<file path="config.mk">
export PLATFORM = ihp-sg13g2
export DESIGN_NAME = branch_ctrl
export DESIGN_NICKNAME = d
export VERILOG_FILES = /design/src/rtl/branch_pkg.sv /design/src/rtl/branch_bht.sv /design/src/rtl/branch_ctrl.sv
export SDC_FILE = /design/constraint.sdc
export NUM_CORES = 1
export LEC_CHECK = 0
export ABC_AREA = 0
export BUFFER_PORTS_ARGS = -buffer_cell sg13g2_buf_2
export CAP_MARGIN = 5
export CELL_PAD_IN_SITES_DETAIL_PLACEMENT = 1
export CELL_PAD_IN_SITES_GLOBAL_PLACEMENT = 2
export CORE_UTILIZATION = 31
export DETAILED_ROUTE_END_ITERATION = 16
export HOLD_SLACK_MARGIN = 0.15
export PLACE_DENSITY = 0.78
export SLEW_MARGIN = 20
export SYNTH_ARGS = -nofsm -noshare
export SYNTH_HDL_FRONTEND = slang
export SYNTH_HIERARCHICAL = 1
export SYNTH_SLANG_ARGS = --single-unit
export TNS_END_PERCENT = 5
</file>
<file path="constraint.sdc">
create_clock -name clk -period 1.7 [get_ports clk]
set_input_delay 0.085 -clock clk [delete_from_list [all_inputs] [get_ports clk]]
set_output_delay 0.085 -clock clk [all_outputs]
set_load 0.05 [all_outputs]
</file>
<file path="src/rtl/branch_pkg.sv">
// Shared branch definitions: branch-type codes, controller FSM states and
// the conditional-branch classifier used by the predictor update path.
package branch_pkg;

    localparam logic [2:0] BR_EQ    = 3'd0;
    localparam logic [2:0] BR_NE    = 3'd1;
    localparam logic [2:0] BR_NEVER = 3'd2;
    localparam logic [2:0] BR_JUMP  = 3'd3;
    localparam logic [2:0] BR_LT    = 3'd4;
    localparam logic [2:0] BR_GE    = 3'd5;
    localparam logic [2:0] BR_LTU   = 3'd6;
    localparam logic [2:0] BR_GEU   = 3'd7;

    typedef enum logic [0:0] {
        IDLE     = 1'b0,
        REDIRECT = 1'b1
    } branch_state_t;

    // Only conditional branches train the history table; "never" and
    // unconditional jumps carry no useful direction information.
    function automatic logic is_conditional(input logic [2:0] br_type);
        return (br_type != BR_NEVER) && (br_type != BR_JUMP);
    endfunction

endpackage

</file>
<file path="src/rtl/branch_bht.sv">
// Branch history table: an array of 2-bit saturating counters with one
// combinational read port and one clocked update port.
module branch_bht
    import branch_pkg::*;
#(
    parameter int BHT_ENTRIES = 16,
    parameter int IDX_W       = $clog2(BHT_ENTRIES)
) (
    input  logic             clk,
    input  logic             rst_n,
    input  logic [IDX_W-1:0] rd_idx,
    output logic             rd_taken,
    input  logic             upd_en,
    input  logic [IDX_W-1:0] upd_idx,
    input  logic             upd_taken
);

    logic [1:0] ctr [BHT_ENTRIES];

    // Read straight from the registers, so a same-cycle update is not visible
    // until the following cycle.
    always_comb begin
        rd_taken = ctr[rd_idx][1];
    end

    // Reset every counter to weakly not-taken; otherwise saturating update.
    always_ff @(posedge clk) begin
        if (!rst_n) begin
            for (int unsigned i = 0; i < BHT_ENTRIES; i++) begin
                ctr[i] <= 2'b01;
            end
        end else if (upd_en) begin
            if (upd_taken) begin
                if (ctr[upd_idx] != 2'b11) begin
                    ctr[upd_idx] <= ctr[upd_idx] + 2'b01;
                end
            end else begin
                if (ctr[upd_idx] != 2'b00) begin
                    ctr[upd_idx] <= ctr[upd_idx] - 2'b01;
                end
            end
        end
    end

endmodule

</file>
<file path="src/rtl/branch_ctrl.sv">
// Branch resolution and redirect controller: fetch-time prediction, outcome
// check in execute, predictor training, redirect/flush handshake with fetch
// and a saturating mispredict counter.
module branch_ctrl
    import branch_pkg::*;
#(
    parameter int BHT_ENTRIES = 16,
    parameter int CNT_W       = 16
) (
    input  logic             clk,
    input  logic             rst_n,
    input  logic [31:0]      if_pc,
    output logic             if_pred_taken,
    input  logic             ex_valid,
    input  logic [31:0]      ex_pc,
    input  logic [31:0]      ex_target,
    input  logic [2:0]       ex_br_type,
    input  logic             ex_pred_taken,
    input  logic             br_taken,
    output logic             redirect_valid,
    output logic [31:0]      redirect_pc,
    input  logic             redirect_ready,
    output logic             flush,
    output logic             ex_stall,
    output logic [CNT_W-1:0] mispredict_cnt
);

    localparam int IDX_W = $clog2(BHT_ENTRIES);

    branch_state_t    state;
    branch_state_t    state_nxt;
    logic             resolve;
    logic             actual;
    logic             mispredict;
    logic [31:0]      corr_pc;
    logic             upd_en;
    logic [IDX_W-1:0] rd_idx;
    logic [IDX_W-1:0] upd_idx;
    logic             unused_pc_bits;

    // Only the word-aligned index bits of the PCs select a table entry.
    assign rd_idx  = if_pc[IDX_W+1:2];
    assign upd_idx = ex_pc[IDX_W+1:2];
    assign unused_pc_bits = ^{if_pc[31:IDX_W+2], if_pc[1:0]};

    branch_bht #(
        .BHT_ENTRIES (BHT_ENTRIES),
        .IDX_W       (IDX_W)
    ) u_bht (
        .clk       (clk),
        .rst_n     (rst_n),
        .rd_idx    (rd_idx),
        .rd_taken  (if_pred_taken),
        .upd_en    (upd_en),
        .upd_idx   (upd_idx),
        .upd_taken (actual)
    );

    // Resolve decision: compare comparator outcome with carried prediction.
    always_comb begin
        resolve    = ex_valid && (state == IDLE);
        actual     = br_taken;
        mispredict = resolve && (actual != ex_pred_taken);
        corr_pc    = actual ? ex_target : (ex_pc + 32'd4);
        upd_en     = resolve && is_conditional(ex_br_type);
    end

    // Next-state logic: enter REDIRECT on mispredict, leave on handshake.
    always_comb begin
        state_nxt = state;
        case (state)
            IDLE:     if (mispredict) state_nxt = REDIRECT;
            REDIRECT: if (redirect_ready) state_nxt = IDLE;
            default:  state_nxt = IDLE;
        endcase
    end

    // State, latched redirect target and saturating mispredict counter.
    always_ff @(posedge clk) begin
        if (!rst_n) begin
            state          <= IDLE;
            redirect_pc    <= '0;
            mispredict_cnt <= '0;
        end else begin
            state <= state_nxt;
            if (mispredict) begin
                redirect_pc <= corr_pc;
                if (mispredict_cnt != '1) begin
                    mispredict_cnt <= mispredict_cnt + 1'b1;
                end
            end
        end
    end

    // Handshake outputs decode directly from the state register.
    always_comb begin
        redirect_valid = (state == REDIRECT);
        flush          = (state == REDIRECT);
        ex_stall       = (state == REDIRECT);
    end

endmodule

</file>
==> impl_metrics.ini, run 1 <==
[worst_setup_path]
path_class = in -> reg
cp_slowest_cell = dlygate4sd3_1
cp-end-kind = flip-flop
arrival_ps = 1840
required_ps = 1880
path_common_cell = dlygate4sd3_1
path_cells = dlygate4sd3_1, buf_2, and2_1, nand4_1, or3_1, o21ai_1, dlygate4sd3_1, and4_1
path_max_fanout = 5
critPathLaunchType = input port
cp_slowest_stage_delay_ps = 380

[pwr]
p_leak_nw = 1120
power_density_nw_per_um2 = 420
peakVddDrop_v = 0.00736
power.total_mw = 5.86

[yosys]
yosys.area.top_type_share_pct = 39.6
synth.yosys.seq_area_share_pct = 39.6
synth_comb_area_leader = simple AND/OR/NAND/NOR gates
synth_common_cells = dfrbpq_1, nand2_1, a21oi_1, nand3_1, nor2_1
ys_ff_latch = 81
yosys_warnings = 4
synth_flop_cell = dfrbpq_1
yosysTopAreaCell = dfrbpq_1
yosysMostFrequentCell = dfrbpq_1
synth_xor_area_share_pct = 4.92
yosys-top-cells-area = dfrbpq_1, a21oi_1, mux4_1, nand2_1, nand3_1
synthMuxAreaShare_pct = 9.63
synthSimpleGateAreaFrac_pct = 27.9
syn_inst = 656
synth_area_um2 = 10000
yosys.cell_types.count = 35
synth_compound_area_share_pct = 12.2
synth.avg_cell_area_um2 = 15.3

[detailed_routing]
vias = 5594
metal3WireLength_mm = 12.1
top_layer_used = Metal4
route.metal4.wl_um = 350
wirelength_mm = 27.4
viasPerCell = 5.61
detail_route.iter0.violations = 260
ant_nets = 0
routedLengthmetal2_mm = 14.9
drt_first_pass_iters = 4
avgRoutedWirePerCell_um = 27.4
drt_drc_violations_left = 0

[layout]
stdcell_area_um2 = 13900
drive_above_1_share_pct = 17.1
fin_util_pct = 43.7
finalNetCount = 1090
final_cell_count_no_fill = 998
diodes = 0
n_fill_cell = 2244
area_growth_pct = 39.1

[clocking]
cts_buffer_depth = 2
clock_latency_ps = 300
cts_root_buf = buf_8
cts_max_level = 4
clock-sinks = 81
path_clk_slew_ps = 30
cts_inserted_buffers = 17
cts_tree = built

[die]
tap_cells = 0
coreArea_um2 = 31900
die_area_um2 = 46100
fp-row-count = 47
start_util_pct = 31.4
die_x_um = 215
die_y_um = 215
ios = 157

[global_routing]
antenna_found_initial = 0
gr-usage-all-layers_pct = 7.87
grt_pass1_wl_mm = 41.6
grt_max_degree = 17
grt_overflow = 0
grt_pass1_vias = 6162

[sta]
setup-tns-final_ps = 0
tightestPinTransition_ps = 335
fin_crit_sh_pct = 97.6
rsz0062_at_grt = true
drv_fanout = 1
fmax_mhz = 603
fin_crit_ps = 1660
relSlewSlack_pct = 86.6
hold_violations = 0
finClkSkew_ps = 5.28
slew_viol_final = 0
setup_viol = 0

[placement]
place_area_um2 = 11800
dp.cells = 886
gp_congestion = 0.489
portBuffers = 127
post-dp-hpwl_mm = 20.4

[hold_path]
min_path_type = in -> reg

[outcome]
outcome = finished with violations
failed_checks = max-fanout violations

[run]
drv_cap = 0
## routing by layer
| metal | global-route usage [%] | vias to the layer above |
|---|---|---|
| Metal3 | 12.8 | 62 |
| Metal2 | 19.3 | 2566 |
| Metal4 | 0.0573 | 0 |
| Metal5 | 0 | - |
| Metal1 | - | 2966 |
## timing repair
action                                  4_1_cts  5_1_grt
endpoints found under the hold margin        35        0
setup buffers                                 0        6
gates resized for setup                       0        6
endpoints found under the setup margin        0       12
hold buffers                                 74        0
## power by group
part	internal, mW	total (mW)	switching (mW)
registers	2.76	2.82	0.0569
logic	0.416	0.922	0.505
clock network	1.44	2.12	0.684
total	4.61	5.86	1.25
## state kept, by name (all words and copies together) (netlist names)
signal          count
mispredict_cnt     16
ex_stall            1
redirect_pc        32
u_bht/ctr          32
## cell type report
cell class / count / area (um^2) / share of cell area, %
Multi-Input combinational cell: 508 / 5490 / 39.4
Sequential cell: 81 / 3970 / 28.5
Timing Repair Buffer: 275 / 2940 / 21.1
Clock buffer: 17 / 749 / 5.37
Tie cell: 81 / 588 / 4.22
Inverter: 21 / 114 / 0.820
Clock inverter: 15 / 81.6 / 0.586
## cell families after synthesis
kind of cell           count (synthesis)
XOR/XNOR                              34
buffers and inverters                 65
other                                  2
flip-flops                            81
AND/OR/NAND/NOR                      312
AO/OA/AOI/OAI                        124
multiplexers                          38
## cell usage in the layout, fill, tap and decap left out, types with 28 or more instances in the layout
cell type,netlist,final
buf_2,8,132
tiehi,2,81
dfrbpq_1,81,80
dlygate4sd3_1,0,74
nand2_1,66,65
buf_1,28,65
a21oi_1,56,56
nand3_1,46,46
nor2_1,40,40
o21ai_1,37,37
and2_1,37,36
inv_1,21,36
xnor2_1,28,28
## metrics by stage
stage / hold WS (ps) / worst slack, ps
after floorplan: 219 / 34.5
after global placement: 281 / 131
after detailed placement: 286 / 112
after CTS: 151 / 15.7
after global routing: 177 / -34.1
final: 190 / 40.4
## path summary, 6_finish.rpt
check / start / end / slack (ps) / depth (start not counted)
setup / recovery: ex_pc[14] / redirect_pc[31] / 40 / 8
hold reg to reg: redirect_pc[18] / redirect_pc[18] / 290 / 2
hold / removal: ex_pc[5] / u_bht/ctr[6][1] / 190 / 4
setup reg to reg: ex_stall / redirect_pc[14] / 130 / 9
## critical path, delay by kind of cell
family | cells | cell delay [ps]
buffers and inverters | 3 | 840
AO/OA/AOI/OAI | 1 | 100
AND/OR/NAND/NOR | 4 | 820
Power figures use the tool's default switching activity.
==> run 2: changes to the inputs <==
--- a/config.mk
+++ b/config.mk
@@ -5,15 +5,15 @@
 export SDC_FILE = /design/constraint.sdc
 export NUM_CORES = 1
 export LEC_CHECK = 0
-export ABC_AREA = 0
+export ABC_AREA = 1
 export BUFFER_PORTS_ARGS = -buffer_cell sg13g2_buf_2
 export CAP_MARGIN = 5
 export CELL_PAD_IN_SITES_DETAIL_PLACEMENT = 1
 export CELL_PAD_IN_SITES_GLOBAL_PLACEMENT = 2
-export CORE_UTILIZATION = 31
+export CORE_UTILIZATION = 29
 export DETAILED_ROUTE_END_ITERATION = 16
 export HOLD_SLACK_MARGIN = 0.15
-export PLACE_DENSITY = 0.78
+export PLACE_DENSITY = 0.85
 export SLEW_MARGIN = 20
 export SYNTH_ARGS = -nofsm -noshare
 export SYNTH_HDL_FRONTEND = slang
==> constraint.sdc (replaced) <==
create_clock -name clk -period 1.5 [get_ports clk]
set_input_delay 0.075 -clock clk [delete_from_list [all_inputs] [get_ports clk]]
set_output_delay 0.075 -clock clk [all_outputs]
set_load 0.05 [all_outputs]
==> impl_metrics.ini, run 2 <==
[outcome]
outcome = finished with violations
failed_checks = max-fanout violations, negative setup slack

[detailed_routing]
wirelength_mm = 29.2
avgRoutedWirePerCell_um = 24.9
ant_nets = 0
vias = 6150
detail_route.iter0.violations = 258
drt_drc_violations_left = 0
routedLengthmetal2_mm = 16.9
route.metal4.wl_um = 751
drt_first_pass_iters = 4
viasPerCell = 5.24
metal3WireLength_mm = 11.5

[run]
drv_cap = 0

[layout]
layout_commonest_cell = buf_1
stdcell_area_um2 = 14500
diodes = 0
final_cell_mix = buf_1, buf_2, nand2_1, nand3_1, tiehi
area_growth_pct = 52.4
drive_above_1_share_pct = 21.5
finalNetCount = 1266
final_cell_count_no_fill = 1174
largestRegisters = redirect_pc (32), u_bht/ctr (32), mispredict_cnt (16)
n_fill_cell = 2403

[yosys]
ys_ff_latch = 81
synth.yosys.seq_area_share_pct = 41.8
yosys.cell_types.count = 26
yosys.area.top_type_share_pct = 41.8
synth.avg_cell_area_um2 = 13.0
synth_common_cells = nand2_1, nand3_1, dfrbpq_1, a21oi_1, nor2_1
yosysMostFrequentCell = nand2_1
yosys_warnings = 4
syn_inst = 730
synth_area_um2 = 9490
synth_flop_cell = dfrbpq_1
yosys-top-cells-area = dfrbpq_1, nand2_1, nand3_1, a21oi_1, nor2_1
yosysTopAreaCell = dfrbpq_1

[placement]
portBuffers = 127
dp.cells = 1049
gp_congestion = 0.546
post-dp-hpwl_mm = 21.2
place_area_um2 = 12000

[worst_setup_path]
required_ps = 1670
cp_slowest_cell = nand4_1
rrSetupSlack_ps = -310
critPathLaunchType = input port
ff2ff_path_depth = 21
path_max_fanout = 7
arrival_ps = 2010
path_common_cell = nor3_2
path_class = in -> reg
cp-end-kind = flip-flop
cp-startpoint = ex_pc[4]
rr_startpoint = mispredict_cnt[0]
cp_slowest_stage_delay_ps = 180
path_cells = buf_16, nand3_1, buf_4, nor3_2, nand4_1, nor3_2, nand4_1, nor3_2, nand4_1, nor3_2, nand4_1, buf_2, nor3_2, buf_8, nand3_1, nand2_1, nand3_1, nand2_2, a21oi_2

[sta]
finClkSkew_ps = 6.01
hold_violations = 0
setup_viol = 23
fin_crit_ps = 1840
relSlewSlack_pct = 90.6
slew_viol_final = 0
fin_ws_ps = -336
tightestPinTransition_ps = 234
drv_fanout = 1
rsz0062_at_grt = true
fin_crit_sh_pct = 122
fmax_mhz = 545

[clocking]
cts_root_buf = buf_8
clock-sinks = 81
path_clk_slew_ps = 30
cts_max_level = 4
cts_tree = built
cts_inserted_buffers = 17
cts_buffer_depth = 2
clock_latency_ps = 300

[die]
ios = 157
die_area_um2 = 46600
start_util_pct = 29.6
coreArea_um2 = 32100
die_x_um = 216
die_y_um = 216
tap_cells = 0
fp-row-count = 47

[pwr]
power_frac_comb_pct = 14.0
clockPowerShare_pct = 38.1
p_switching_mw = 1.37
peakVddDrop_v = 0.0269
p_sw_share_pct = 21.4
p_leak_nw = 1070
intPower_mw = 5.02
power_density_nw_per_um2 = 442
seqPwrFrac_pct = 47.8

[global_routing]
gr-usage-all-layers_pct = 8.49
antenna_found_initial = 0
grt_pass1_wl_mm = 45.1
grt_max_degree = 17
grt_overflow = 0
grt_pass1_vias = 6696

[hold_path]
min_path_type = in -> reg
min_path_cells = 6
hp-start = ex_pc[5]
## run 2: cell families after synthesis
family / Yosys count / share of synthesized area, %
buffers and inverters: 93 / 7.23
flip-flops: 81 / 41.8
AND/OR/NAND/NOR: 429 / 38.3
other: 2 / 0.153
AO/OA/AOI/OAI: 119 / 11.6
XOR/XNOR: 6 / 0.918
## run 2: critical path, delay by kind of cell
family / cells / cell delay [ps]
and+or+nand+nor: 14 / 1520
buffers and inverters: 4 / 360
AOI/OAI and AO/OA: 1 / 50
## run 2: routing by layer
layer | part of all wire (%) | up-vias | GRT usage [%]
Metal3 | 40 | 73 | 12.3
Metal2 | 58 | 2799 | 22.6
Metal5 | 0 | - | 0
Metal4 | 2.6 | 0 | 0.209
Metal1 | - | 3278 | -
## run 2: final timing paths
kind,to
setup / recovery,redirect_pc[31]
hold / removal,redirect_pc[5]
setup reg to reg,mispredict_cnt[7]
hold reg to reg,u_bht/ctr[4][1]
## run 2: what timing repair did
item                       CTS  global route
hold buffers                62             0
resized for setup           33            40
setup endpoints to repair   56            64
pin swaps                    8            12
setup buffers               42             6
hold endpoints to repair    35             0
## run 2: final cells by class
class                           instances  area [um^2]  area share [%]
Clock buffer                           17          749            5.18
Sequential cell                        81         3970            27.5
Tie cell                               81          588            4.07
Multi-Input combinational cell        554         5000            34.6
Clock inverter                         15         81.6           0.565
Timing Repair Buffer                  371         3750            25.9
Inverter                               55          319            2.21
## run 2: power groups by stage
stage,combinational [mW],sequential [mW],clock (mW)
after global routing,0.976,3.06,2.59
final,0.896,3.06,2.44
after floorplan,0.340,3.18,0
after CTS,0.872,3.06,2.47
after detailed placement,0.747,3.08,0
after global placement,0.736,3.08,0
## run 2: per-stage QoR
| stage | setup WS, ps | util, % | total power, mW | TNS (ps) | hold WS (ps) |
|---|---|---|---|---|---|
| floorplan | -721 | - | 3.52 | -11740 | 215 |
| global placement | -611 | 37.5 | 3.82 | -24010 | 283 |
| detailed placement | -667 | 37.5 | 3.83 | -26480 | 290 |
| CTS | -333 | 44.9 | 6.40 | -5790 | 167 |
| global route | -594 | 45.1 | 6.63 | -11800 | 176 |
| finish | -336 | 45.1 | 6.39 | -5890 | 161 |
==> run 3: changes to the inputs <==
--- a/config.mk
+++ b/config.mk
@@ -5,12 +5,11 @@
 export SDC_FILE = /design/constraint.sdc
 export NUM_CORES = 1
 export LEC_CHECK = 0
-export ABC_AREA = 1
 export BUFFER_PORTS_ARGS = -buffer_cell sg13g2_buf_2
 export CAP_MARGIN = 5
 export CELL_PAD_IN_SITES_DETAIL_PLACEMENT = 1
 export CELL_PAD_IN_SITES_GLOBAL_PLACEMENT = 2
-export CORE_UTILIZATION = 29
+export CORE_UTILIZATION = 31
 export DETAILED_ROUTE_END_ITERATION = 16
 export HOLD_SLACK_MARGIN = 0.15
 export PLACE_DENSITY = 0.85
==> impl_metrics.ini, run 3 (synthesis gave the netlist of run 1 again) <==
[outcome]
outcome = finished with violations
failed_checks = max-fanout violations

[layout]
final_cell_mix = buf_2, tiehi, dfrbpq_1, dlygate4sd3_1, buf_1
n_fill_cell = 2283
finalNetCount = 1093
final_cell_count_no_fill = 1001
drive_above_1_share_pct = 18.1
diodes = 0
area_growth_pct = 39.4
largestRegisters = redirect_pc (32), u_bht/ctr (32), mispredict_cnt (16)
stdcell_area_um2 = 14000
layout_commonest_cell = buf_2

[clocking]
cts_inserted_buffers = 17
cts_buffer_depth = 2
path_clk_slew_ps = 30
cts_root_buf = buf_8
clock_latency_ps = 300
clock-sinks = 81
cts_max_level = 4
cts_tree = built

[hold_path]
min_path_type = in -> reg
hp-start = ex_target[29]

[sta]
fin_ws_ps = 35.9
relSlewSlack_pct = 84.7
tightestPinTransition_ps = 384
slew_viol_final = 0
fin_crit_sh_pct = 97.6
fin_crit_ps = 1460
drv_fanout = 1
finClkSkew_ps = 6.73
hold_violations = 0
fmax_mhz = 683
setup_viol = 0
rsz0062_at_grt = true

[worst_setup_path]
cp-end-kind = flip-flop
path_cells = dlygate4sd3_1, buf_2, and2_1, and4_2, nand4_1, xnor2_1, dlygate4sd3_1, a21o_1
path_common_cell = dlygate4sd3_1
cp-startpoint = ex_pc[11]
critPathLaunchType = input port
path_max_fanout = 6
required_ps = 1690
arrival_ps = 1650
cp_slowest_stage_delay_ps = 390
cp_slowest_cell = dlygate4sd3_1
rr_startpoint = ex_stall
path_class = in -> reg

[die]
ios = 157
start_util_pct = 31.4
die_y_um = 215
die_area_um2 = 46100
tap_cells = 0
fp-row-count = 47
coreArea_um2 = 31900
die_x_um = 215

[pwr]
p_leak_nw = 1110
p_sw_share_pct = 21.4
power_frac_comb_pct = 16.0
clockPowerShare_pct = 36.1
seqPwrFrac_pct = 47.9
peakVddDrop_v = 0.0111
intPower_mw = 5.24
power.total_mw = 6.67
power_density_nw_per_um2 = 477
p_switching_mw = 1.43

[run]
drv_cap = 0

[global_routing]
gr-usage-all-layers_pct = 8.05
grt_pass1_wl_mm = 42.6
grt_overflow = 0
grt_pass1_vias = 6138
antenna_found_initial = 0
grt_max_degree = 17

[detailed_routing]
drt_drc_violations_left = 0
avgRoutedWirePerCell_um = 27.9
ant_nets = 0
wirelength_mm = 28.0
vias = 5668
detail_route.iter0.violations = 235
viasPerCell = 5.66
drt_first_pass_iters = 4

[placement]
dp.cells = 897
post-place-ws_ps = -7.75
post-dp-hpwl_mm = 21.0
gp_congestion = 0.490
place_area_um2 = 12000
portBuffers = 127
run 3: final timing paths:
| path | slack (ps) | endpoint | depth (start not counted) |
|---|---|---|---|
| max | 40 | redirect_pc[22] | 8 |
| min | 170 | redirect_pc[29] | 5 |
| max reg2reg | 80 | u_bht/ctr[0][1] | 9 |
| min reg2reg | 290 | redirect_pc[9] | 2 |
run 3: power groups by stage:
stage	clock network (mW)	logic (mW)	registers, mW
global placement	0	0.908	3.22
global route	2.54	1.16	3.21
detailed placement	0	0.925	3.22
finish	2.41	1.07	3.19
floorplan	0	0.531	3.29
CTS	2.46	1.05	3.19
run 3: worst max-delay path, delay by kind of cell:
kind / cells / cell delay (ps)
AND/OR/NAND/NOR: 3 / 500
AO/OA/AOI/OAI: 1 / 110
XOR/XNOR: 1 / 120
buffers and inverters: 3 / 850
run 3: metal layers:
layer / track usage, % / up-vias / routed length (um)
Metal1: - / 2979 / -
Metal2: 20.3 / 2611 / 15500
Metal3: 12.5 / 78 / 12000
Metal4: 0.105 / 0 / 528
Metal5: 0 / - / 0
run 3: timing repair:
item / CTS / global route
setup buffers: 0 / 3
hold buffers: 69 / 0
resized for setup: 0 / 13
setup endpoints to repair: 0 / 46
hold endpoints to repair: 35 / 0
run 3: stage by stage:
step | util [%] | hold WS, ps | setup TNS [ps]
2_1_floorplan | - | 209 | -321
3_3_place_gp | 37.5 | 277 | 0
3_5_place_dp | 37.5 | 282 | -16.2
4_1_cts | 43.6 | 153 | 0
5_1_grt | 43.8 | 191 | -582
6_report | 43.8 | 174 | 0
run 3: layout make-up:
class | count | area, um^2 | share of cell area, %
clock buffer | 17 | 749 | 5.36
clock inverter | 15 | 81.6 | 0.584
inverter | 21 | 114 | 0.818
multi-input combinational | 508 | 5510 | 39.5
sequential | 81 | 3970 | 28.4
tie | 81 | 588 | 4.21
timing repair buffer | 278 | 2960 | 21.2
